===== config.mk =====
export PLATFORM = asap7
export DESIGN_NAME = axi_mem_rw_bridge_flat
export DESIGN_NICKNAME = d
export VERILOG_FILES = /design/src/rtl/axi_mem_rw_bridge_if.sv /design/src/rtl/axi_mem_rw_bridge.sv /design/src/flat_wrapper.sv
export SDC_FILE = /design/constraint.sdc
export NUM_CORES = 1
export LEC_CHECK = 0
export ABC_AREA = 1
export BUFFER_PORTS_ARGS = -buffer_cell BUFx4_ASAP7_75t_R
export CAP_MARGIN = 25
export CORE_MARGIN = 0.5
export CORE_UTILIZATION = 47
export CORNER = BC
export DETAILED_ROUTE_END_ITERATION = 16
export PLACE_DENSITY = 0.81
export SYNTH_ARGS = -nofsm -noshare
export SYNTH_HDL_FRONTEND = slang
export SYNTH_SLANG_ARGS = --single-unit

===== constraint.sdc =====
# times in ps, capacitances in fF
create_clock -name clock -period 580 [get_ports clock]
set_input_delay 87 -clock clock [delete_from_list [all_inputs] [get_ports clock]]
set_output_delay 87 -clock clock [all_outputs]
set_load 0.5 [all_outputs]

===== src/rtl/axi_mem_rw_bridge_if.sv =====
// AXI4 channel bundle between the SoC interconnect (master) and axi_mem_rw_bridge (slave).
interface axi_mem_rw_bridge_if #(
    parameter int ID_WIDTH = 4
);
    logic                aw_valid, aw_ready;
    logic [63:0]         aw_addr;
    logic [ID_WIDTH-1:0] aw_id;
    logic [7:0]          aw_len;
    logic [2:0]          aw_size;
    logic [1:0]          aw_burst;

    logic                w_valid, w_ready;
    logic [63:0]         w_data;
    logic [7:0]          w_strb;
    logic                w_last;

    logic                b_valid, b_ready;
    logic [ID_WIDTH-1:0] b_id;
    logic [1:0]          b_resp;

    logic                ar_valid, ar_ready;
    logic [63:0]         ar_addr;
    logic [ID_WIDTH-1:0] ar_id;
    logic [7:0]          ar_len;
    logic [2:0]          ar_size;
    logic [1:0]          ar_burst;

    logic                r_valid, r_ready;
    logic [63:0]         r_data;
    logic [ID_WIDTH-1:0] r_id;
    logic [1:0]          r_resp;
    logic                r_last;

    modport slave (
        input  aw_valid, aw_addr, aw_id, aw_len, aw_size, aw_burst,
        output aw_ready,
        input  w_valid, w_data, w_strb, w_last,
        output w_ready,
        output b_valid, b_id, b_resp,
        input  b_ready,
        input  ar_valid, ar_addr, ar_id, ar_len, ar_size, ar_burst,
        output ar_ready,
        output r_valid, r_data, r_id, r_resp, r_last,
        input  r_ready
    );

    modport master (
        output aw_valid, aw_addr, aw_id, aw_len, aw_size, aw_burst,
        input  aw_ready,
        output w_valid, w_data, w_strb, w_last,
        input  w_ready,
        input  b_valid, b_id, b_resp,
        output b_ready,
        output ar_valid, ar_addr, ar_id, ar_len, ar_size, ar_burst,
        input  ar_ready,
        input  r_valid, r_data, r_id, r_resp, r_last,
        output r_ready
    );
endinterface


===== src/rtl/axi_mem_rw_bridge.sv =====
// AXI4 slave that splits INCR bursts into single 64-bit word accesses on the simulation memory helper.
// Define AXI_MEM_RANGE_CHECK_EN to turn out-of-range beats into DECERR instead of passing them through.
module axi_mem_rw_bridge #(
    parameter int          ID_WIDTH  = 4,
    parameter logic [63:0] MEM_BASE  = 64'h8000_0000,
    parameter logic [63:0] MEM_WORDS = 64'h2000_0000
) (
    input  logic               clock,
    input  logic               reset,
    axi_mem_rw_bridge_if.slave axi,
    output logic               mem_enable,
    output logic               mem_r_enable,
    output logic [63:0]        mem_r_index,
    input  logic [63:0]        mem_r_data,
    output logic               mem_w_enable,
    output logic [63:0]        mem_w_index,
    output logic [63:0]        mem_w_data,
    output logic [63:0]        mem_w_mask
);
    localparam logic [1:0] RESP_OKAY   = 2'b00;
    localparam logic [1:0] RESP_SLVERR = 2'b10;
    localparam logic [1:0] RESP_DECERR = 2'b11;
    localparam logic [1:0] BURST_INCR  = 2'b01;

    typedef enum logic [1:0] {RD_IDLE, RD_ISSUE, RD_DATA} rd_state_t;
    typedef enum logic [1:0] {WR_IDLE, WR_DATA, WR_RESP} wr_state_t;

    function automatic logic [63:0] base_index(input logic [63:0] addr);
        return (addr - MEM_BASE) >> 3;
    endfunction

    rd_state_t           rd_state, rd_next;
    logic [63:0]         rd_base, rd_idx;
    logic [7:0]          rd_len, rd_beat;
    logic [ID_WIDTH-1:0] rd_id;
    logic                rd_err, rd_oor, rd_last, rd_hit;

    wr_state_t           wr_state, wr_next;
    logic [63:0]         wr_base, wr_idx;
    logic [7:0]          wr_len, wr_beat;
    logic [ID_WIDTH-1:0] wr_id;
    logic                wr_err, wr_dec, wr_last, wr_hit;

    assign rd_idx  = rd_base + 64'(rd_beat);
    assign wr_idx  = wr_base + 64'(wr_beat);
    assign rd_last = (rd_beat == rd_len);
    assign wr_last = (wr_beat == wr_len);

`ifdef AXI_MEM_RANGE_CHECK_EN
    // Addresses below the base wrap to huge indices; the explicit flag keeps intent obvious.
    logic rd_below, wr_below;
    assign rd_hit = !rd_below && (rd_idx < MEM_WORDS);
    assign wr_hit = !wr_below && (wr_idx < MEM_WORDS);

    always_ff @(posedge clock or posedge reset) begin
        if (reset) begin
            rd_below <= 1'b0;
            wr_below <= 1'b0;
        end else begin
            if (rd_state == RD_IDLE && axi.ar_valid) rd_below <= (axi.ar_addr < MEM_BASE);
            if (wr_state == WR_IDLE && axi.aw_valid) wr_below <= (axi.aw_addr < MEM_BASE);
        end
    end
`else
    assign rd_hit = 1'b1;
    assign wr_hit = 1'b1;
`endif

    assign mem_enable = !reset;

    // ---------------- read channel ----------------
    always_ff @(posedge clock or posedge reset) begin
        if (reset) rd_state <= RD_IDLE;
        else       rd_state <= rd_next;
    end

    always_comb begin
        rd_next      = rd_state;
        axi.ar_ready = 1'b0;
        axi.r_valid  = 1'b0;
        mem_r_enable = 1'b0;
        case (rd_state)
            RD_IDLE: begin
                axi.ar_ready = !reset;
                if (axi.ar_valid) rd_next = RD_ISSUE;
            end
            RD_ISSUE: begin
                mem_r_enable = rd_hit;
                rd_next      = RD_DATA;
            end
            RD_DATA: begin
                axi.r_valid = 1'b1;
                if (axi.r_ready) rd_next = rd_last ? RD_IDLE : RD_ISSUE;
            end
            default: rd_next = RD_IDLE;
        endcase
    end

    always_ff @(posedge clock or posedge reset) begin
        if (reset) begin
            rd_base <= '0;
            rd_len  <= '0;
            rd_beat <= '0;
            rd_id   <= '0;
            rd_err  <= 1'b0;
            rd_oor  <= 1'b0;
        end else begin
            case (rd_state)
                RD_IDLE: if (axi.ar_valid) begin
                    rd_base <= base_index(axi.ar_addr);
                    rd_len  <= axi.ar_len;
                    rd_beat <= '0;
                    rd_id   <= axi.ar_id;
                    rd_err  <= (axi.ar_size != 3'd3) || (axi.ar_burst != BURST_INCR);
                end
                RD_ISSUE: rd_oor <= !rd_hit;
                RD_DATA:  if (axi.r_ready && !rd_last) rd_beat <= rd_beat + 8'd1;
                default: ;
            endcase
        end
    end

    // mem_r_data is held by the helper, so RD_DATA can stall indefinitely without re-reading.
    assign mem_r_index = rd_idx;
    assign axi.r_data  = rd_oor ? 64'd0 : mem_r_data;
    assign axi.r_id    = rd_id;
    assign axi.r_last  = (rd_state == RD_DATA) && rd_last;
    assign axi.r_resp  = rd_oor ? RESP_DECERR : (rd_err ? RESP_SLVERR : RESP_OKAY);

    // ---------------- write channel ----------------
    always_ff @(posedge clock or posedge reset) begin
        if (reset) wr_state <= WR_IDLE;
        else       wr_state <= wr_next;
    end

    always_comb begin
        wr_next      = wr_state;
        axi.aw_ready = 1'b0;
        axi.w_ready  = 1'b0;
        axi.b_valid  = 1'b0;
        mem_w_enable = 1'b0;
        case (wr_state)
            WR_IDLE: begin
                axi.aw_ready = !reset;
                if (axi.aw_valid) wr_next = WR_DATA;
            end
            WR_DATA: begin
                axi.w_ready  = 1'b1;
                mem_w_enable = axi.w_valid && wr_hit;
                if (axi.w_valid && wr_last) wr_next = WR_RESP;
            end
            WR_RESP: begin
                axi.b_valid = 1'b1;
                if (axi.b_ready) wr_next = WR_IDLE;
            end
            default: wr_next = WR_IDLE;
        endcase
    end

    // The beat counter defines burst length; a misplaced w_last only flags the response.
    always_ff @(posedge clock or posedge reset) begin
        if (reset) begin
            wr_base <= '0;
            wr_len  <= '0;
            wr_beat <= '0;
            wr_id   <= '0;
            wr_err  <= 1'b0;
            wr_dec  <= 1'b0;
        end else begin
            case (wr_state)
                WR_IDLE: if (axi.aw_valid) begin
                    wr_base <= base_index(axi.aw_addr);
                    wr_len  <= axi.aw_len;
                    wr_beat <= '0;
                    wr_id   <= axi.aw_id;
                    wr_err  <= (axi.aw_size != 3'd3) || (axi.aw_burst != BURST_INCR);
                    wr_dec  <= 1'b0;
                end
                WR_DATA: if (axi.w_valid) begin
                    if (axi.w_last != wr_last) wr_err <= 1'b1;
                    if (!wr_hit)               wr_dec <= 1'b1;
                    if (!wr_last)              wr_beat <= wr_beat + 8'd1;
                end
                default: ;
            endcase
        end
    end

    always_comb begin
        mem_w_mask = '0;
        for (int i = 0; i < 8; i++) mem_w_mask[i*8 +: 8] = {8{axi.w_strb[i]}};
    end

    assign mem_w_index = wr_idx;
    assign mem_w_data  = axi.w_data;
    assign axi.b_id    = wr_id;
    assign axi.b_resp  = wr_dec ? RESP_DECERR : (wr_err ? RESP_SLVERR : RESP_OKAY);
endmodule

===== src/flat_wrapper.sv =====
// flat-port wrapper written by rule: the top's interface ports become plain ports
module axi_mem_rw_bridge_flat 
#(
    parameter int          ID_WIDTH  = 4,
    parameter logic [63:0] MEM_BASE  = 64'h8000_0000,
    parameter logic [63:0] MEM_WORDS = 64'h2000_0000
)
  (clock, reset, mem_enable, mem_r_enable, mem_r_index, mem_r_data, mem_w_enable, mem_w_index, mem_w_data, mem_w_mask, axi_aw_valid, axi_aw_addr, axi_aw_id, axi_aw_len, axi_aw_size, axi_aw_burst, axi_aw_ready, axi_w_valid, axi_w_data, axi_w_strb, axi_w_last, axi_w_ready, axi_b_valid, axi_b_id, axi_b_resp, axi_b_ready, axi_ar_valid, axi_ar_addr, axi_ar_id, axi_ar_len, axi_ar_size, axi_ar_burst, axi_ar_ready, axi_r_valid, axi_r_data, axi_r_id, axi_r_resp, axi_r_last, axi_r_ready);
  axi_mem_rw_bridge_if #(.ID_WIDTH(ID_WIDTH)) axi_i ();
  input  logic clock;
  input  logic reset;
  output logic mem_enable;
  output logic mem_r_enable;
  output logic [63:0] mem_r_index;
  input  logic [63:0] mem_r_data;
  output logic mem_w_enable;
  output logic [63:0] mem_w_index;
  output logic [63:0] mem_w_data;
  output logic [63:0] mem_w_mask;
  input wire logic [$bits(axi_i.aw_valid)-1:0] axi_aw_valid;
  input wire logic [$bits(axi_i.aw_addr)-1:0] axi_aw_addr;
  input wire logic [$bits(axi_i.aw_id)-1:0] axi_aw_id;
  input wire logic [$bits(axi_i.aw_len)-1:0] axi_aw_len;
  input wire logic [$bits(axi_i.aw_size)-1:0] axi_aw_size;
  input wire logic [$bits(axi_i.aw_burst)-1:0] axi_aw_burst;
  output wire logic [$bits(axi_i.aw_ready)-1:0] axi_aw_ready;
  input wire logic [$bits(axi_i.w_valid)-1:0] axi_w_valid;
  input wire logic [$bits(axi_i.w_data)-1:0] axi_w_data;
  input wire logic [$bits(axi_i.w_strb)-1:0] axi_w_strb;
  input wire logic [$bits(axi_i.w_last)-1:0] axi_w_last;
  output wire logic [$bits(axi_i.w_ready)-1:0] axi_w_ready;
  output wire logic [$bits(axi_i.b_valid)-1:0] axi_b_valid;
  output wire logic [$bits(axi_i.b_id)-1:0] axi_b_id;
  output wire logic [$bits(axi_i.b_resp)-1:0] axi_b_resp;
  input wire logic [$bits(axi_i.b_ready)-1:0] axi_b_ready;
  input wire logic [$bits(axi_i.ar_valid)-1:0] axi_ar_valid;
  input wire logic [$bits(axi_i.ar_addr)-1:0] axi_ar_addr;
  input wire logic [$bits(axi_i.ar_id)-1:0] axi_ar_id;
  input wire logic [$bits(axi_i.ar_len)-1:0] axi_ar_len;
  input wire logic [$bits(axi_i.ar_size)-1:0] axi_ar_size;
  input wire logic [$bits(axi_i.ar_burst)-1:0] axi_ar_burst;
  output wire logic [$bits(axi_i.ar_ready)-1:0] axi_ar_ready;
  output wire logic [$bits(axi_i.r_valid)-1:0] axi_r_valid;
  output wire logic [$bits(axi_i.r_data)-1:0] axi_r_data;
  output wire logic [$bits(axi_i.r_id)-1:0] axi_r_id;
  output wire logic [$bits(axi_i.r_resp)-1:0] axi_r_resp;
  output wire logic [$bits(axi_i.r_last)-1:0] axi_r_last;
  input wire logic [$bits(axi_i.r_ready)-1:0] axi_r_ready;
  assign axi_i.aw_valid = axi_aw_valid;
  assign axi_i.aw_addr = axi_aw_addr;
  assign axi_i.aw_id = axi_aw_id;
  assign axi_i.aw_len = axi_aw_len;
  assign axi_i.aw_size = axi_aw_size;
  assign axi_i.aw_burst = axi_aw_burst;
  assign axi_aw_ready = axi_i.aw_ready;
  assign axi_i.w_valid = axi_w_valid;
  assign axi_i.w_data = axi_w_data;
  assign axi_i.w_strb = axi_w_strb;
  assign axi_i.w_last = axi_w_last;
  assign axi_w_ready = axi_i.w_ready;
  assign axi_b_valid = axi_i.b_valid;
  assign axi_b_id = axi_i.b_id;
  assign axi_b_resp = axi_i.b_resp;
  assign axi_i.b_ready = axi_b_ready;
  assign axi_i.ar_valid = axi_ar_valid;
  assign axi_i.ar_addr = axi_ar_addr;
  assign axi_i.ar_id = axi_ar_id;
  assign axi_i.ar_len = axi_ar_len;
  assign axi_i.ar_size = axi_ar_size;
  assign axi_i.ar_burst = axi_ar_burst;
  assign axi_ar_ready = axi_i.ar_ready;
  assign axi_r_valid = axi_i.r_valid;
  assign axi_r_data = axi_i.r_data;
  assign axi_r_id = axi_i.r_id;
  assign axi_r_resp = axi_i.r_resp;
  assign axi_r_last = axi_i.r_last;
  assign axi_i.r_ready = axi_r_ready;
  axi_mem_rw_bridge #(.ID_WIDTH(ID_WIDTH), .MEM_BASE(MEM_BASE), .MEM_WORDS(MEM_WORDS)) u_core (.clock(clock), .reset(reset), .axi(axi_i), .mem_enable(mem_enable), .mem_r_enable(mem_r_enable), .mem_r_index(mem_r_index), .mem_r_data(mem_r_data), .mem_w_enable(mem_w_enable), .mem_w_index(mem_w_index), .mem_w_data(mem_w_data), .mem_w_mask(mem_w_mask));
endmodule

Word level (Yosys, flattened, before mapping)
Cells that the tools add are included.
Word-level totals
  bits in registers: 168
  input bits: 306
  output and inout port bits: 341
  logic and storage cells: 84
Cells by class
  add/sub/neg operators: 6
  equality and inequality tests: 20
  mux-type cells: 28
  reduce and logical (&&, ||, !) cells: 18
Operator list (number)
  $sub 64x32->64 const B: 2
  $add 61x8->62: 2
  $mux 8: 5
  $pmux 8 s2: 2
  $add 8x1->8 const B: 2
  $eq 8x8->1: 2
  $mux 2: 7
  $ne 2x2->1 const B: 6
  $pmux 2 s3: 2
  $mux 1: 11
  $ne 2x1->1 const B: 5
  $reduce_and 4->1: 2
  $ne 3x2->1 const B: 2
  $reduce_and 2->1: 3
  $reduce_and 3->1: 2
  $eq 2x1->1 const B: 2
  $eq 2x2->1 const B: 2
  $logic_not 2->1: 2
  $reduce_bool 2->1: 2
  $logic_and 1x1->1: 3
  $logic_not 1->1: 2
  $logic_or 1x1->1: 2
  $pmux 1 s2: 1
  $ne 1x1->1: 1

Depth between registers and ports, before layout
Gate-level depths: netlist (run 1).
  depth in word-level cells: 5
  depth in mapped cells: 12
  mapped depth without buffers: 12

Worst setup path after synthesis (run 1)
OpenSTA, ideal clock, no wires.
  kind: input to output
  start: in reset
  end: out axi_ar_ready
  data arrival time: 518.0 ps
  data required time: 493.0 ps
  slack: -25.0 ps
  cell stages on the path: 2
  path buffers: 0
  cell sequence: INVx1 AND3x1
On the way
  word-level cells in the longest chain between the ends: 2
RTL lines
  start, declared: line flat_wrapper.sv:11  | input logic reset;
  $logic_not 1->1: line axi_mem_rw_bridge.sv:84  | axi.ar_ready = !reset;
  $mux 1: line axi_mem_rw_bridge.sv:82  | case (rd_state)
  end, declared: line flat_wrapper.sv:42  | output wire logic [$bits(axi_i.ar_ready)-1:0] axi_ar_ready;
No other way between the ends.

Worst setup path in the final report (run 1)
  start: reg u_core.rd_beat[0]
  end: out mem_r_index[18]
On the way
  word-level cells in the longest chain between the ends: 1
RTL lines
  start, declared: line axi_mem_rw_bridge.sv:34  | logic [7:0] rd_len, rd_beat;
  start signal, assigned: line axi_mem_rw_bridge.sv:117  | RD_DATA: if (axi.r_ready && !rd_last) rd_beat <= rd_beat + 8'd1;
  $add 61x8->62: line axi_mem_rw_bridge.sv:44  | assign rd_idx = rd_base + 64'(rd_beat);
  end, declared: line flat_wrapper.sv:14  | output logic [63:0] mem_r_index;
No other way between the ends.

==> flow_metrics.tcl, run 1 <==
set metrics [dict create \
    area_growth_pct 15.2 \
    ys_ff_latch 168 \
    insertion_delay_ps 69 \
    cp-end-kind "output pin" \
    die-area_um2 493 \
    netlist_instances 1785 \
    fp.dieH_um 22.2 \
    cts_tree "built" \
    grt_max_degree 93 \
    fin_crit_sh_pct 74.6 \
    die_w_um 22.2 \
    cp_max_fo 7 \
    finalPower_mw 2.99 \
    status "finished clean" \
    dp_cells 2178 \
    h-tree-depth 4 \
    setup_tns_ps 0 \
    finalHoldViolations 0 \
    startpoint_type "register" \
    n_antenna_cell 0 \
    drv_cap 0 \
    period_needed_ps 433 \
    tightest_slew_ps 237 \
    drive_gt1_share_pct 30.0 \
    dr.pass1.iters 3 \
    drt_iter0_markers 242 \
    maxSlewViolCount 0 \
    ir_drop_mv 3.79 \
    vias_per_cell 6.98 \
    finalWirelength_mm 4.76 \
    cts_sinks 168 \
    grt_pass1_wl_mm 7.28 \
    finClkSkew_ps 6.43 \
    cts_max_path_buffers 2 \
    cp.required_ps 493 \
    synth_area_leader_cell "DFFASRHQNx1" \
    core_area_um2 446 \
    final_cell_area_um2 244 \
    tritoncts.num_buffers 17 \
    io_pins 647 \
    ant_nets 0 \
    crit_type "register to output pin" \
    drc 0 \
    cts_root_buf "BUFx4" \
    clk_pin_slew_worst_paths_ps 14 \
    yosysUniqueCellTypes 36 \
    fillCellCount 2260 \
    rsz0062_at_grt "no" \
    post_cts_resized 0 \
    final_util_pct 54.7 \
    finalNonFillerCells 2211 \
    arrival_ps 346 \
    start_util_pct 47.4 \
    num_rows 78 \
    worstHoldPathType "primary input to register" \
    final-setup-viol-count 0 \
    cts_setup_buffers 0 \
    grt_use_total_pct 11.7 \
    hold_buffers 0 \
    nets 2350 \
    synth_area_leaders "DFFASRHQNx1 (30%), NOR2x1 (13%), XOR2x2 (8.6%)" \
    synth_area_um2 211 \
    synth_top_area_share_pct 30.1 \
    powerDensity_nw_per_um2 12300 \
    first_global_vias 14531 \
    p_leak_nw 133 \
    grt.overflow.total 0 \
    place_area_um2 237 \
    dr_total_vias 15431 \
    dp_hpwl_mm 3.92 \
    yosys_warnings 1 \
    wire_per_inst_um 2.15 \
    io_buffers 306 \
    maxSlewHeadroom_pct 26.1 \
    seq_area_frac_synth_pct 30.1 \
    avgSynthCellArea_um2 0.118 \
    max_freq_mhz 2310 \
    gp_congestion 0.574 \
]
-- path summary, 6_finish.rpt --
path	startpoint	to	slack (ps)	cells after the start
setup / recovery	u_core.rd_beat[0]	mem_r_index[18]	147	10
min in group asynchronous	reset	u_core.axi.b_id[2]	47	2
max in group asynchronous	reset	u_core.rd_base[18]	409	3
hold / removal	axi_aw_addr[31]	u_core.wr_base[28]	31	2
hold reg to reg	u_core.wr_base[50]	u_core.wr_base[50]	39	1
setup reg to reg	u_core.rd_state[0]	u_core.rd_err	289	4
-- cells in the mapped netlist, drive strengths merged --
master / count
DFFASRHQN: 168
AND3: 100
MAJ: 4
AOI211: 1
AND5: 3
BUF: 245
OR5: 4
AND4: 21
NOR3: 7
OA21: 23
OA22: 4
NOR2: 328
XNOR2: 46
NAND2: 108
AO21: 167
OAI21: 45
OR4: 27
AO221: 1
AOI22: 8
FA: 2
OR2: 4
TIELO: 1
AO32: 1
TIEHI: 1
AND2: 65
NAND3: 19
AOI21: 48
INV: 220
XOR2: 114
-- worst max-delay path: stages (launching register included) --
cell         delay (ps)
DFFASRHQNx1          63
NOR2x1               24
FAx1                 36
OAI21x1              15
NAND2x1              24
NAND2x2              17
NAND2x1              19
NOR2x1               17
NAND2x1              13
XOR2x2               25
BUFx4                17
-- report_power, final --
part / total, mW / switching [mW] / internal [mW]
logic: 1.61 / 0.676 / 0.931
registers: 0.999 / 0.288 / 0.711
clock network: 0.382 / 0.192 / 0.190
total: 2.99 / 1.16 / 1.83
-- stage by stage --
stage                     hold WS, ps  worst slack (ps)
after global routing             23.9               125
final                            30.7               147
after floorplan                  36.9               176
after CTS                        26.3               143
after detailed placement         38.4               220
after global placement           38.1               221
-- cells by family after synthesis --
kind of cell               count (synthesis)  share of synthesized area (%)
and+or+nand+nor                          686                           30.0
buffers and inverters                    465                           13.1
adders and majority gates                  6                          0.441
AOI/OAI and AO/OA                        298                           14.2
xor gates and xnor gates                 160                           12.1
DFF                                      168                           30.1
other                                      2                         0.0414
-- metal layers --
layer	wire, um	share of wire (%)	GRT usage [%]	vias up
M7	0	0	0	-
M6	56	1.2	1.36	2
M5	214	4.5	3.25	157
M4	647	14	4.78	325
M3	2360	50	24.4	974
M2	1480	31	24.2	8179
M1	-	-	-	5794
-- flip-flops by register name, indices dropped and copies added (netlist names) --
register,count
u_core.rd_beat,8
u_core.wr_err,1
u_core.wr_beat,8
u_core.rd_err,1
u_core.rd_base,61
u_core.rd_len,8
u_core.axi.b_id,4
u_core.rd_state,2
u_core.axi.r_id,4
u_core.wr_state,2
u_core.wr_base,61
u_core.wr_len,8
-- cell type report --
class	count	area [um^2]	share of cell area (%)
sequential	168	63.7	26.1
tap	156	4.55	1.87
clock buffer	18	3.54	1.45
timing repair buffer	311	32.0	13.1
clock inverter	14	2.41	0.987
inverter	220	9.71	3.98
multi-input combinational	1150	120	49.3
tie	174	7.61	3.12
-- placed cells by master (no fill, tap or decap), drive strengths merged --
master / synthesis / routed
AND2: 65 / 65
AND3: 100 / 100
AND4: 21 / 21
AND5: 3 / 3
AO21: 167 / 167
AO221: 1 / 1
AO32: 1 / 1
AOI21: 48 / 48
AOI211: 1 / 1
AOI22: 8 / 8
BUF: 245 / 329
CKINVDC: 0 / 5
DFFASRHQN: 168 / 168
FA: 2 / 2
INV: 220 / 229
MAJ: 4 / 4
NAND2: 108 / 108
NAND3: 19 / 19
NOR2: 328 / 328
NOR3: 7 / 7
OA21: 23 / 23
OA22: 4 / 4
OAI21: 45 / 45
OR2: 4 / 4
OR4: 27 / 27
OR5: 4 / 4
TIEHI: 1 / 168
TIELO: 1 / 6
XNOR2: 46 / 46
XOR2: 114 / 114
(Power assumes the default switching activity.)
==> run 2, diff against run 1 <==
Clock period 580 ps to 380 ps, I/O delays scaled along.
==> run 2 against run 1 <==
Via count grew 3.1%. Combinational power grew 59%. Design area grew 4.1%. Global-route usage grew 0.082 points. Worst hold slack lost 26 ps. Clock skew shrank 1.4 ps. Die area is the same.
==> flow_metrics.tcl, run 2 (same netlist as run 1, synthesis figures left out) <==
set metrics [dict create \
    status "finished clean" \
    critical_path.top_delay_family "simple AND/OR/NAND/NOR gates" \
    finalWirelength_mm 4.89 \
    rr_startpoint "u_core.rd_state[0]" \
    cp_max_fo 5 \
    wire_per_inst_um 2.12 \
    vias_per_cell 6.90 \
    drc 0 \
    reg2reg_depth 6 \
    start_util_pct 47.4 \
    die_w_um 22.2 \
    fp.dieH_um 22.2 \
    seq_power_share_pct 32.3 \
    p_sw_mw 1.81 \
    drv_cap 0 \
    finalPower_mw 4.67 \
    first_global_vias 14713 \
    grt_max_degree 87 \
    crit_chain "NOR2x2 -> BUFx6f -> AOI21x1 -> OAI21x1 -> AOI21x1 -> NOR2x2 -> BUFx6f -> AND3x4 -> BUFx3 -> NOR2x1 -> BUFx4" \
    dp_hpwl_mm 3.95 \
    tritoncts.num_buffers 17 \
    internal-power_mw 2.86 \
    ant_nets 0 \
    nets 2447 \
    setup_tns_ps 0 \
    dr.pass1.iters 4 \
    die-area_um2 493 \
    reg_top3 "u_core.rd_base x61, u_core.wr_base x61" \
    clk_pin_slew_worst_paths_ps 15 \
    gp_congestion 0.586 \
    layout_common_cells "NOR2x1 (317), BUFx4 (304), INVx1 (213)" \
    power_frac_clock_pct 13.0 \
    startpoint_type "register" \
    io_pins 647 \
    h-tree-depth 4 \
    cp-end-kind "output pin" \
    area_growth_pct 20.0 \
    ir_drop_mv 8.70 \
    grt_pass1_wl_mm 7.35 \
    n_antenna_cell 0 \
    arrival_ps 313 \
    crit_type "register to output pin" \
    grt_use_total_pct 11.8 \
    maxSlewViolCount 0 \
    worst-path-buf-inv 4 \
    dr_total_vias 15917 \
    timing.final.ws_setup_ps 9.95 \
    worstHoldPathType "primary input to async pin" \
    pre_cts_ws_ps 51.6 \
    drive_gt1_share_pct 33.9 \
    cp_slowest_stage_delay_ps 53 \
    maxSlewHeadroom_pct 14.1 \
    p_comb_share_pct 54.7 \
    swShare_pct 38.7 \
    reg2reg_setup_slack_ps 105 \
    final_common_cell "NOR2x1" \
    max_freq_mhz 2700 \
    powerDensity_nw_per_um2 18400 \
    cts_max_path_buffers 2 \
    finalHoldViolations 0 \
    cp.required_ps 323 \
    io_buffers 306 \
    core_area_um2 446 \
    cts_root_buf "BUFx4" \
    grt.overflow.total 0 \
    rsz0062_at_grt "yes" \
    final-setup-viol-count 0 \
    slowest_stage "DFFASRHQNx1" \
    tightest_slew_ps 275 \
    r2r-end "u_core.rd_base[54]" \
    period_needed_ps 370 \
    p_leak_nw 143 \
    cts_sinks 168 \
    num_rows 78 \
    insertion_delay_ps 68 \
    drt_iter0_markers 290 \
    finClkSkew_ps 5.06 \
    cts_tree "built" \
    fin_crit_sh_pct 97.4 \
]
==> run 2: cell types whose count changed in the layout (fill, tap and decap cells not counted), sizes merged <==
cell,before,now
BUF,329,426
CKINVDC,5,8
INV,229,226
==> run 2: area by class of cell <==
type                       instances  area [um^2]
clock buffer                      18         3.60
inverter                         220         9.75
clock inverter                    14         3.21
fill                            2125          192
multi-input combinational       1150          121
sequential                       168         63.7
tie                              174         7.61
tap                              156         4.55
timing repair buffer             408         40.1
==> run 2: how the worst max path moves through the flow <==
stage | to | start | depth (start not counted)
after floorplan | axi_ar_ready | reset | 2
after global placement | mem_r_index[18] | u_core.rd_beat[0] | 10
after detailed placement | mem_r_index[18] | u_core.rd_beat[0] | 10
after CTS | mem_w_index[60] | u_core.wr_beat[3] | 11
after global routing | mem_w_index[49] | u_core.wr_beat[3] | 11
final | mem_w_index[49] | u_core.wr_base[3] | 11
==> run 2: power groups by stage <==
stage	sequential [mW]	combinational, mW	clock (mW)
finish	1.51	2.56	0.607
CTS	1.51	2.48	0.615
detailed placement	1.54	2.44	0
global placement	1.53	2.42	0
global route	1.53	2.66	0.637
floorplan	1.44	1.80	0
==> run 2: through the flow <==
stage	hold slack [ps]	std cells	cell area, um^2	utilization (%)
final	5.08	2308	254	56.9
after global routing	-0.244	2308	254	56.9
after floorplan	36.9	1957	219	-
after detailed placement	38.7	2181	238	53.3
after CTS	0.0346	2235	247	55.3
after global placement	38.2	2181	238	53.3
==> run 2: what timing repair did <==
| item | CTS | global route |
|---|---|---|
| pin swaps | 2 | 22 |
| setup buffers | 17 | 37 |
| hold buffers | 5 | 35 |
| endpoints found under the hold margin | 5 | 35 |
| resized for setup | 3 | 19 |
| endpoints found under the setup margin | 57 | 35 |
==> run 2: metal layers <==
layer  GRT usage [%]  wire [um]
M7                 0          0
M6              1.36         56
M5              3.73        242
M4              4.46        649
M3              24.5       2440
M2              24.3       1490
==> run 2: worst reg2reg max path: cells and delay by family, from the launching register on <==
kind / cells / stage delay [ps]
AO/OA/AOI/OAI: 2 / 28
buffers and inverters: 1 / 42
flip-flops: 1 / 57
AND/OR/NAND/NOR: 3 / 131
==> run 3, diff against run 2 <==
Settings changed: CORE_AREA set to 0.5 0.5 21.8 22, CORE_MARGIN 0.5 to not set, CORE_UTILIZATION 47 to not set, DIE_AREA set to 0 0 22.3 22.5, PLACE_DENSITY 0.81 to 0.78.
Clock period 380 ps to 430 ps, I/O delays scaled along.
==> run 3 against run 2 <==
Critical path depth fell by 2. Cell count fell by 4.0%. Power decreased by 9.7%. Register-to-register slack improved by 33 ps. Global-route usage decreased by 0.24 points. Wire length decreased by 2.0%. Sequential share of layout area increased by 0.86 points. Design area is 3.3% lower. Critical path type unchanged.
==> flow_metrics.tcl, run 3 (same netlist as run 1, synthesis figures left out) <==
set metrics [dict create \
    period_needed_ps 408 \
    cts_setup_buffers 0 \
    num_rows 79 \
    cp_slowest_stage_delay_ps 65 \
    finalHoldViolations 0 \
    drt_iter0_markers 259 \
    die-area_um2 502 \
    layout_common_cells "NOR2x1 (322), BUFx4 (306), INVx1 (215)" \
    dp_cells 2182 \
    reg_top3 "u_core.rd_base x61, u_core.wr_base x61" \
    arrival_ps 344 \
    pre_cts_ws_ps 94.0 \
    grt.overflow.total 0 \
    cp_max_fo 7 \
    grt_pass1_wl_mm 7.40 \
    maxSlewViolCount 0 \
    clk_pin_slew_worst_paths_ps 14 \
    p_comb_share_pct 51.4 \
    area_growth_pct 16.0 \
    nets 2353 \
    crit_type "register to output pin" \
    finalWirelength_mm 4.79 \
    n_antenna_cell 0 \
    powerDensity_nw_per_um2 17200 \
    drive_gt1_share_pct 30.1 \
    vias_per_cell 6.90 \
    start_util_pct 46.7 \
    startpoint "u_core.wr_beat[0]" \
    ant_nets 0 \
    cts_root_buf "BUFx8" \
    grt_use_total_pct 11.6 \
    seq_power_share_pct 32.0 \
    power_frac_clock_pct 16.6 \
    grt_max_degree 123 \
    timing.final.ws_setup_ps 21.7 \
    final_util_pct 54.2 \
    first_global_vias 14676 \
    dr.pass1.iters 4 \
    status "finished clean" \
    dp_hpwl_mm 3.92 \
    insertion_delay_ps 75 \
    h-tree-depth 4 \
    worstHoldPathType "primary input to register" \
    reg2reg_setup_slack_ps 138 \
    p_leak_nw 136 \
    finalNonFillerCells 2216 \
    fp.dieH_um 22.5 \
    die_w_um 22.3 \
    ir_drop_mv 6.96 \
    cp.required_ps 366 \
    fin_crit_sh_pct 95.0 \
    drv_cap 0 \
    cp_common_cell "NOR2x1" \
    gp_congestion 0.586 \
    max_freq_mhz 2450 \
    internal-power_mw 2.64 \
    p_sw_mw 1.58 \
    drc 0 \
    swShare_pct 37.4 \
    io_buffers 306 \
    core_area_um2 453 \
    cts_max_path_buffers 2 \
    cts_tree "built" \
    dr_total_vias 15292 \
    cts_sinks 168 \
    setup_tns_ps 0 \
    io_pins 647 \
    final-setup-viol-count 0 \
    tritoncts.num_buffers 17 \
    maxSlewHeadroom_pct 30.6 \
    crit_chain "NOR2x1 -> FAx1 -> OAI21x1 -> AOI21x1 -> INVx2 -> NAND2x1 -> NOR2x1 -> XOR2x2 -> BUFx4" \
    cp-end-kind "output pin" \
    rsz0062_at_grt "no" \
    slowest_stage "DFFASRHQNx1" \
    min_from "axi_aw_addr[23]" \
    startpoint_type "register" \
    rr_startpoint "u_core.wr_state[1]" \
    final_common_cell "NOR2x1" \
    wire_per_inst_um 2.16 \
    tightest_slew_ps 222 \
    finClkSkew_ps 20.4 \
]
run 3: power groups by stage:
| stage | Sequential (mW) | Clock (mW) | Combinational, mW |
|---|---|---|---|
| 6_report | 1.35 | 0.702 | 2.17 |
| 5_1_grt | 1.37 | 0.732 | 2.26 |
| 4_1_cts | 1.35 | 0.707 | 2.17 |
| 3_5_place_dp | 1.36 | 0 | 2.16 |
| 3_3_place_gp | 1.35 | 0 | 2.15 |
| 2_1_floorplan | 1.28 | 0 | 1.59 |
run 3: through the flow:
stage / hold slack, ps / power, mW / instance area, um^2
floorplan: 36.9 / 2.86 / 219
global placement: 38.1 / 3.50 / 238
detailed placement: 38.9 / 3.52 / 238
CTS: 10.9 / 4.23 / 245
global route: 4.26 / 4.37 / 245
finish: 6.63 / 4.22 / 245
run 3: final timing paths:
| kind | cells after the start | end |
|---|---|---|
| max | 9 | mem_w_index[36] |
| min | 2 | u_core.wr_base[20] |
| max reg2reg | 4 | u_core.wr_base[35] |
| min reg2reg | 1 | u_core.wr_base[50] |
| max in group asynchronous | 3 | u_core.rd_base[16] |
| min in group asynchronous | 2 | u_core.wr_len[1] |
run 3: what timing repair did:
action | 4_1_cts | 5_1_grt
hold endpoints to repair | 0 | 1
gates resized for setup | 0 | 0
hold buffers | 0 | 1
run 3: routing by layer:
metal  GRT usage [%]  wire length (um)  vias up
M4              5.58               654      333
M3              23.6              2340      996
M2              23.4              1510     7991
M7                 0                 0        -
M5              3.51               233      171
M6              1.20                47        2
M1                 -                 -     5799
run 3: area by class of cell:
cell class | instances | area [um^2]
tap | 158 | 4.61
timing repair buffer | 314 | 32.3
fill | 2322 | 207
sequential | 168 | 63.7
multi-input combinational | 1150 | 120
inverter | 220 | 9.71
clock buffer | 21 | 6.02
tie | 174 | 7.61
clock inverter | 11 | 1.25
run 3: worst max-delay path: cells and delay by family (launching register included):
| kind | cells | cell delay [ps] |
|---|---|---|
| buffers and inverters | 2 | 36 |
| DFF | 1 | 65 |
| and+or+nand+nor | 3 | 64 |
| AOI/OAI and AO/OA | 2 | 41 |
| xor gates and xnor gates | 1 | 27 |
| adders and majority gates | 1 | 29 |
